<file path="config.mk">
export PLATFORM = asap7
export DESIGN_NAME = booth_r4_seq_mult_flat
export DESIGN_NICKNAME = d
export VERILOG_FILES = /design/src/rtl/booth_r4_seq_mult_if.sv /design/src/rtl/booth_r4_seq_mult.sv /design/src/flat_wrapper.sv
export SDC_FILE = /design/constraint.sdc
export NUM_CORES = 1
export LEC_CHECK = 0
export ABC_AREA = 1
export BUFFER_PORTS_ARGS = -buffer_cell BUFx2_ASAP7_75t_R
export CAP_MARGIN = 20
export CORE_MARGIN = 1
export CORE_UTILIZATION = 67
export CORNER = TC
export DETAILED_ROUTE_END_ITERATION = 16
export MAX_ROUTING_LAYER = M5
export PLACE_DENSITY = 0.95
export SYNTH_ARGS = -nofsm -noshare
export SYNTH_HDL_FRONTEND = slang
export SYNTH_SLANG_ARGS = --single-unit
</file>
<file path="constraint.sdc">
# times in ps, capacitances in fF
create_clock -name clk -period 990 [get_ports clk]
set_input_delay 99 -clock clk [delete_from_list [all_inputs] [get_ports clk]]
set_output_delay 99 -clock clk [all_outputs]
set_load 2 [all_outputs]
</file>
<file path="src/rtl/booth_r4_seq_mult_if.sv">
// Operand/result handshake bundle for booth_r4_seq_mult.
// The controller drives the master side and the multiplier is the slave.
interface booth_r4_seq_mult_if #(
    parameter int unsigned L_word = 8
);
    logic                  Start;
    logic                  Signed_mode;
    logic [L_word-1:0]     A;
    logic [L_word-1:0]     x;
    logic [2*L_word-1:0]   product;
    logic                  Ready;
    logic                  Done;

    modport master (
        output Start, Signed_mode, A, x,
        input  product, Ready, Done
    );

    modport slave (
        input  Start, Signed_mode, A, x,
        output product, Ready, Done
    );
endinterface

</file>
<file path="src/rtl/booth_r4_seq_mult.sv">
// Radix-4 Booth sequential multiplier: L_word x L_word -> 2*L_word, signed or unsigned.
// Optional macro BOOTH_EARLY_TERM_EN ends the run once all remaining Booth digits are zero.
module booth_r4_seq_mult #(
    parameter int unsigned L_word = 8
) (
    input  logic               clk,
    input  logic               reset,
    booth_r4_seq_mult_if.slave bus
);

    localparam int unsigned W  = L_word;
    localparam int unsigned PW = 2 * L_word;
    localparam int unsigned MW = 2 * L_word + 2;
    localparam int unsigned QW = L_word + 2;
    localparam int unsigned N  = L_word / 2 + 1;
    localparam int unsigned CW = $clog2(N + 1);

    localparam logic [1:0] S_IDLE = 2'd0;
    localparam logic [1:0] S_RUN  = 2'd1;
    localparam logic [1:0] S_DONE = 2'd2;

    logic [1:0]    state_q,   state_d;
    logic [MW-1:0] m_q,       m_d;
    logic [MW-1:0] acc_q,     acc_d;
    logic [QW-1:0] q_q,       q_d;
    logic          qm1_q,     qm1_d;
    logic [CW-1:0] cnt_q,     cnt_d;
    logic [PW-1:0] product_q, product_d;
    logic          ready_q,   ready_d;
    logic          done_q,    done_d;

    logic          sign_a;
    logic          sign_x;
    logic          zero_op;
    logic [2:0]    triplet;
    logic [MW-1:0] sel;
    logic          sub;
    logic [MW-1:0] acc_sum;
    logic          last_digit;

    // Operand extension follows Signed_mode; a zero operand short-circuits to S_DONE
    always_comb begin
        sign_a  = bus.Signed_mode & bus.A[W-1];
        sign_x  = bus.Signed_mode & bus.x[W-1];
        zero_op = (bus.A == '0) || (bus.x == '0);
    end

    // Booth digit decode and accumulate; negative digits add the inverted multiple plus one
    always_comb begin
        triplet = {q_q[1:0], qm1_q};
        sel     = '0;
        sub     = 1'b0;
        case (triplet)
            3'b001, 3'b010: sel = m_q;
            3'b011:         sel = {m_q[MW-2:0], 1'b0};
            3'b100: begin
                sel = {m_q[MW-2:0], 1'b0};
                sub = 1'b1;
            end
            3'b101, 3'b110: begin
                sel = m_q;
                sub = 1'b1;
            end
            default: sel = '0;
        endcase
        acc_sum = acc_q + (sub ? ~sel : sel) + MW'(sub);
    end

    // Next-state and datapath update
    always_comb begin
        state_d    = state_q;
        m_d        = m_q;
        acc_d      = acc_q;
        q_d        = q_q;
        qm1_d      = qm1_q;
        cnt_d      = cnt_q;
        product_d  = product_q;
        last_digit = 1'b0;

        case (state_q)
            S_IDLE: begin
                if (bus.Start) begin
                    m_d   = {{(MW-W){sign_a}}, bus.A};
                    q_d   = {{(QW-W){sign_x}}, bus.x};
                    qm1_d = 1'b0;
                    acc_d = '0;
                    cnt_d = '0;
                    if (zero_op) begin
                        product_d = '0;
                        state_d   = S_DONE;
                    end else begin
                        state_d   = S_RUN;
                    end
                end
            end
            S_RUN: begin
                acc_d = acc_sum;
                m_d   = {m_q[MW-3:0], 2'b00};
                qm1_d = q_q[1];
                q_d   = {{2{q_q[QW-1]}}, q_q[QW-1:2]};
                cnt_d = cnt_q + CW'(1);
                last_digit = (cnt_q == CW'(N - 1));
`ifdef BOOTH_EARLY_TERM_EN
                if (q_d == {QW{qm1_d}}) begin
                    last_digit = 1'b1;
                end
`endif
                if (last_digit) begin
                    product_d = acc_sum[PW-1:0];
                    state_d   = S_DONE;
                end
            end
            S_DONE:  state_d = S_IDLE;
            default: state_d = S_IDLE;
        endcase

        ready_d = (state_d == S_IDLE);
        done_d  = (state_d == S_DONE);
    end

    always_ff @(posedge clk) begin
        if (reset) begin
            state_q   <= S_IDLE;
            m_q       <= '0;
            acc_q     <= '0;
            q_q       <= '0;
            qm1_q     <= 1'b0;
            cnt_q     <= '0;
            product_q <= '0;
            ready_q   <= 1'b1;
            done_q    <= 1'b0;
        end else begin
            state_q   <= state_d;
            m_q       <= m_d;
            acc_q     <= acc_d;
            q_q       <= q_d;
            qm1_q     <= qm1_d;
            cnt_q     <= cnt_d;
            product_q <= product_d;
            ready_q   <= ready_d;
            done_q    <= done_d;
        end
    end

    assign bus.product = product_q;
    assign bus.Ready   = ready_q;
    assign bus.Done    = done_q;

endmodule

</file>
<file path="src/flat_wrapper.sv">
// flat-port wrapper written by rule: the top's interface ports become plain ports
module booth_r4_seq_mult_flat 
#(
    parameter int unsigned L_word = 8
)
  (clk, reset, bus_Start, bus_Signed_mode, bus_A, bus_x, bus_product, bus_Ready, bus_Done);
  booth_r4_seq_mult_if #(.L_word(L_word)) bus_i ();
  input  logic clk;
  input  logic reset;
  input wire logic [$bits(bus_i.Start)-1:0] bus_Start;
  input wire logic [$bits(bus_i.Signed_mode)-1:0] bus_Signed_mode;
  input wire logic [$bits(bus_i.A)-1:0] bus_A;
  input wire logic [$bits(bus_i.x)-1:0] bus_x;
  output wire logic [$bits(bus_i.product)-1:0] bus_product;
  output wire logic [$bits(bus_i.Ready)-1:0] bus_Ready;
  output wire logic [$bits(bus_i.Done)-1:0] bus_Done;
  assign bus_i.Start = bus_Start;
  assign bus_i.Signed_mode = bus_Signed_mode;
  assign bus_i.A = bus_A;
  assign bus_i.x = bus_x;
  assign bus_product = bus_i.product;
  assign bus_Ready = bus_i.Ready;
  assign bus_Done = bus_i.Done;
  booth_r4_seq_mult #(.L_word(L_word)) u_core (.clk(clk), .reset(reset), .bus(bus_i));
endmodule
</file>
==> qor.txt <==
core box area = 113.7 sq um
DRT M2 WL = 524 um
Hold Path Origin = bus_Signed_mode
Max Cap Viol = 0
crit-path cells = INVx1, NOR2x1, AO21x1, INVx2, NOR2x2, INVx1, AO21x1, AOI21x1
Clock Tree Root = BUFx4
slowest cell on the critical path = INVx2
maximum VDD drop = 0.002035 V
Critical Path Sink Type = register
YS warnings = 1
Finish-stage setup viols = 0
grt total ovfl = 0
fin. max-slew vios = 0
FFs w/ async S/R, synth = 0
Multi-input gate area = 52.15 sq um
Post-CTS Resized = 0
top-level port count = 38
via count = 5,629
post-DP HPWL = 1.161 mm
n_diodes = 0
r2r setup slk = 298 ps
Worst path max stage delay = 119 ps
Remaining DRCs = 0
part of the cycle the worst path needs = 0.6985
vias in the first global route = 5,339
Hold Crit Class = input pin to register
Arr. time, crit path = 747 ps
H-tree depth = 3
placed cell area = 81.14 sq um
simple-gate portion of the synthesized area = 0.2695
adder-cell share of the synthesized area = 0.002598
share of cells above drive strength 1 = 0.1839
top-count cell post-synth = INVx1
Num CTS Buffers = 9
port bufs = 37
Setup Skew = 4.161 ps
switch share = 0.4153
net count after synthesis = 694
max_slew headroom = 0.3284
post-synthesis average cell area = 0.1167 sq um
largest net degree at the start of global routing = 43
Worst R2R End = u_core.bus.product[13]$_SDFFE_PP0P_
Synth Flop Type = DFFHQNx1
Worst Setup SP = u_core.state_q[1]$_SDFF_PP0_
Die Area = 164.6 sq um
cell count after synthesis = 673
power share of the clock group = 0.217
static leakage = 67.35 nW
Clk pin slew, worst setup/hold paths = 24 ps
highest routed metal layer = M5
Netlist cell types = 35
FF-to-FF path depth = 8
sequential area share after synthesis = 0.2413
M4 wire len = 119 um
setup bufs post-CTS = 0
NetSw = 0.1032 mW
largest family of logic cells by synthesized area = compound AO/OA/AOI/OAI gates
first-pass GRT wire length = 2.444 mm
pre-CTS setup slack = 323.7 ps
via/cell ratio = 7.273
run status = completed
die height = 12.83 um
end of the critical path = u_core.bus.product[13]$_SDFFE_PP0P_
flops & latches, synth = 65
Compound-Gate Fraction of Synth Area = 0.3630
clock insertion delay at the later pin of the skew report = 64 ps
Die X = 12.83 um
Flop pwr share = 0.382
Setup TNS = 0 ps
gpl congestion = 0.6063
M3 WL post-DR = 786 um
Final Power = 0.2484 mW
Final min period = 691.5 ps
Comb power frac = 0.401
critical path startpoint category = register
Core Util, Final = 0.7277
# hold bufs at CTS = 0
f_max = 1.446 GHz
Worst-Margin Slew = 214.9 ps
Post-synth top cells = INVx1 (107), AOI21x1 (100), DFFHQNx1 (65), OAI21x1 (64), NAND2x1 (61)
Power Density = 3002 nW/um^2
routed wire length = 1.451 mm
maximum clock insertion buffer count = 2
register area = 18.95 sq um
Initial Util = 0.6908
post-synthesis xor/xnor area fraction = 0.02877
CTS tree = done
area leader, netlist = DFFHQNx1
Sink Count = 65
fin area = 82.76 sq um
leading post-synthesis cells by cell area = DFFHQNx1 (24%), AOI21x1 (15%), OAI21x1 (9.5%), NAND2x1 (6.8%), INVx1 (6.0%)
post-route ant nets = 0
FILL cells = 500
Reg-to-Reg Start = u_core.state_q[1]$_SDFF_PP0_
Yosys top cell area share = 0.2413
nets = 712
Worst EP required = 1046 ps
Setup CP Type = register to register
DR WL/cell = 1.875 um
P&R area growth vs syn = 5.345%
Pint = 0.1452 mW
CP max FO = 42
DRT Pass-1 Iters = 4
post-route setup slack = 298.5 ps
unrepaired setup endpoints after global routing = no
Mapped Area = 78.56 sq um
Cell Rows = 39
GRT Total Usage = 0.1471
Hold Fails Final Rpt = 0
initial drt markers = 65
-- final cells by class --
class                           count  area share
Multi-Input combinational cell    465      0.6302
Timing Repair Buffer               37     0.03259
Inverter                          113     0.06113
Clock inverter                      5    0.005638
Tap cell                           78     0.02748
Clock buffer                       11     0.01392
Sequential cell                    65      0.2290
-- kinds of logic after synthesis --
kind of cell	Yosys count
DFF	65
and+or+nand+nor	200
AOI/OAI and AO/OA	250
adders and majority gates	1
buffers and inverters	143
xor gates and xnor gates	14
-- how the worst min path moves through the flow --
stage	to	slack, ps	depth (start not counted)
finish	u_core.q_q[8]$_SDFFE_PP0P_	61	2
global route	u_core.q_q[8]$_SDFFE_PP0P_	56	2
CTS	u_core.q_q[8]$_SDFFE_PP0P_	59	2
detailed placement	u_core.q_q[2]$_SDFFE_PP0P_	62	1
global placement	u_core.q_q[2]$_SDFFE_PP0P_	62	1
floorplan	u_core.q_q[2]$_SDFFE_PP0P_	58	1
-- critical path: cells and delay by family, from the launching register on --
kind,cells,cell delay (ps)
compound gates,3,133
flops,1,81
simple gates,2,196
buf+inv,3,249
-- power by group through the flow --
stage / Sequential, mW / Clock (mW) / Combinational (mW)
5_1_grt: 0.0954 / 0.0565 / 0.104
3_5_place_dp: 0.0982 / 0 / 0.0989
4_1_cts: 0.0949 / 0.0542 / 0.0992
2_1_floorplan: 0.0963 / 0 / 0.0907
6_report: 0.0949 / 0.0539 / 0.0996
3_3_place_gp: 0.0980 / 0 / 0.0971
-- cells in the final DEF, fill, tap and decap left out, types with 2 or more instances in the layout --
master / synthesis / layout
NAND3x1: 29 / 29
OR3x1: 7 / 7
AND2x2: 11 / 11
NOR3x1: 5 / 5
AO21x1: 43 / 43
BUFx4: 0 / 9
AND3x1: 6 / 6
DFFHQNx1: 65 / 65
OR4x1: 2 / 2
AND4x1: 2 / 2
BUFx4f: 0 / 2
OR2x2: 4 / 4
AOI221x1: 6 / 6
NAND2x2: 11 / 11
NOR2x2: 8 / 8
INVx1: 107 / 106
INVx5: 0 / 2
AO22x1: 2 / 2
AOI21x1: 100 / 100
AO32x1: 11 / 11
NAND2x1: 61 / 61
OA211x2: 8 / 8
NOR2x1: 53 / 53
OAI21x1: 64 / 64
OAI22x1: 2 / 2
OA21x2: 12 / 12
XNOR2x2: 2 / 2
INVx2: 5 / 6
XOR2x2: 11 / 11
BUFx2: 23 / 37
INVx3: 1 / 3
-- stage by stage --
stage	hold WS, ps	instances
2_1_floorplan	58.46	673
3_3_place_gp	61.86	758
3_5_place_dp	61.51	758
4_1_cts	59.28	774
5_1_grt	55.97	774
6_report	60.99	774
-- registers in the layout, indices dropped and copies added, names as in the netlist --
register            flops
u_core.qm1_q            1
u_core.cnt_q            3
u_core.bus.Ready        1
u_core.q_q             10
u_core.m_q             16
u_core.acc_q           16
u_core.state_q          2
u_core.bus.product     16
-- routing by layer --
metal  vias up  track usage
M1        2268            -
M2        3037       0.2501
M3         300       0.2462
M4          24      0.02429
M5           0      0.02358
M6           0            -
M7           -            -
(Power assumes the default switching activity.)
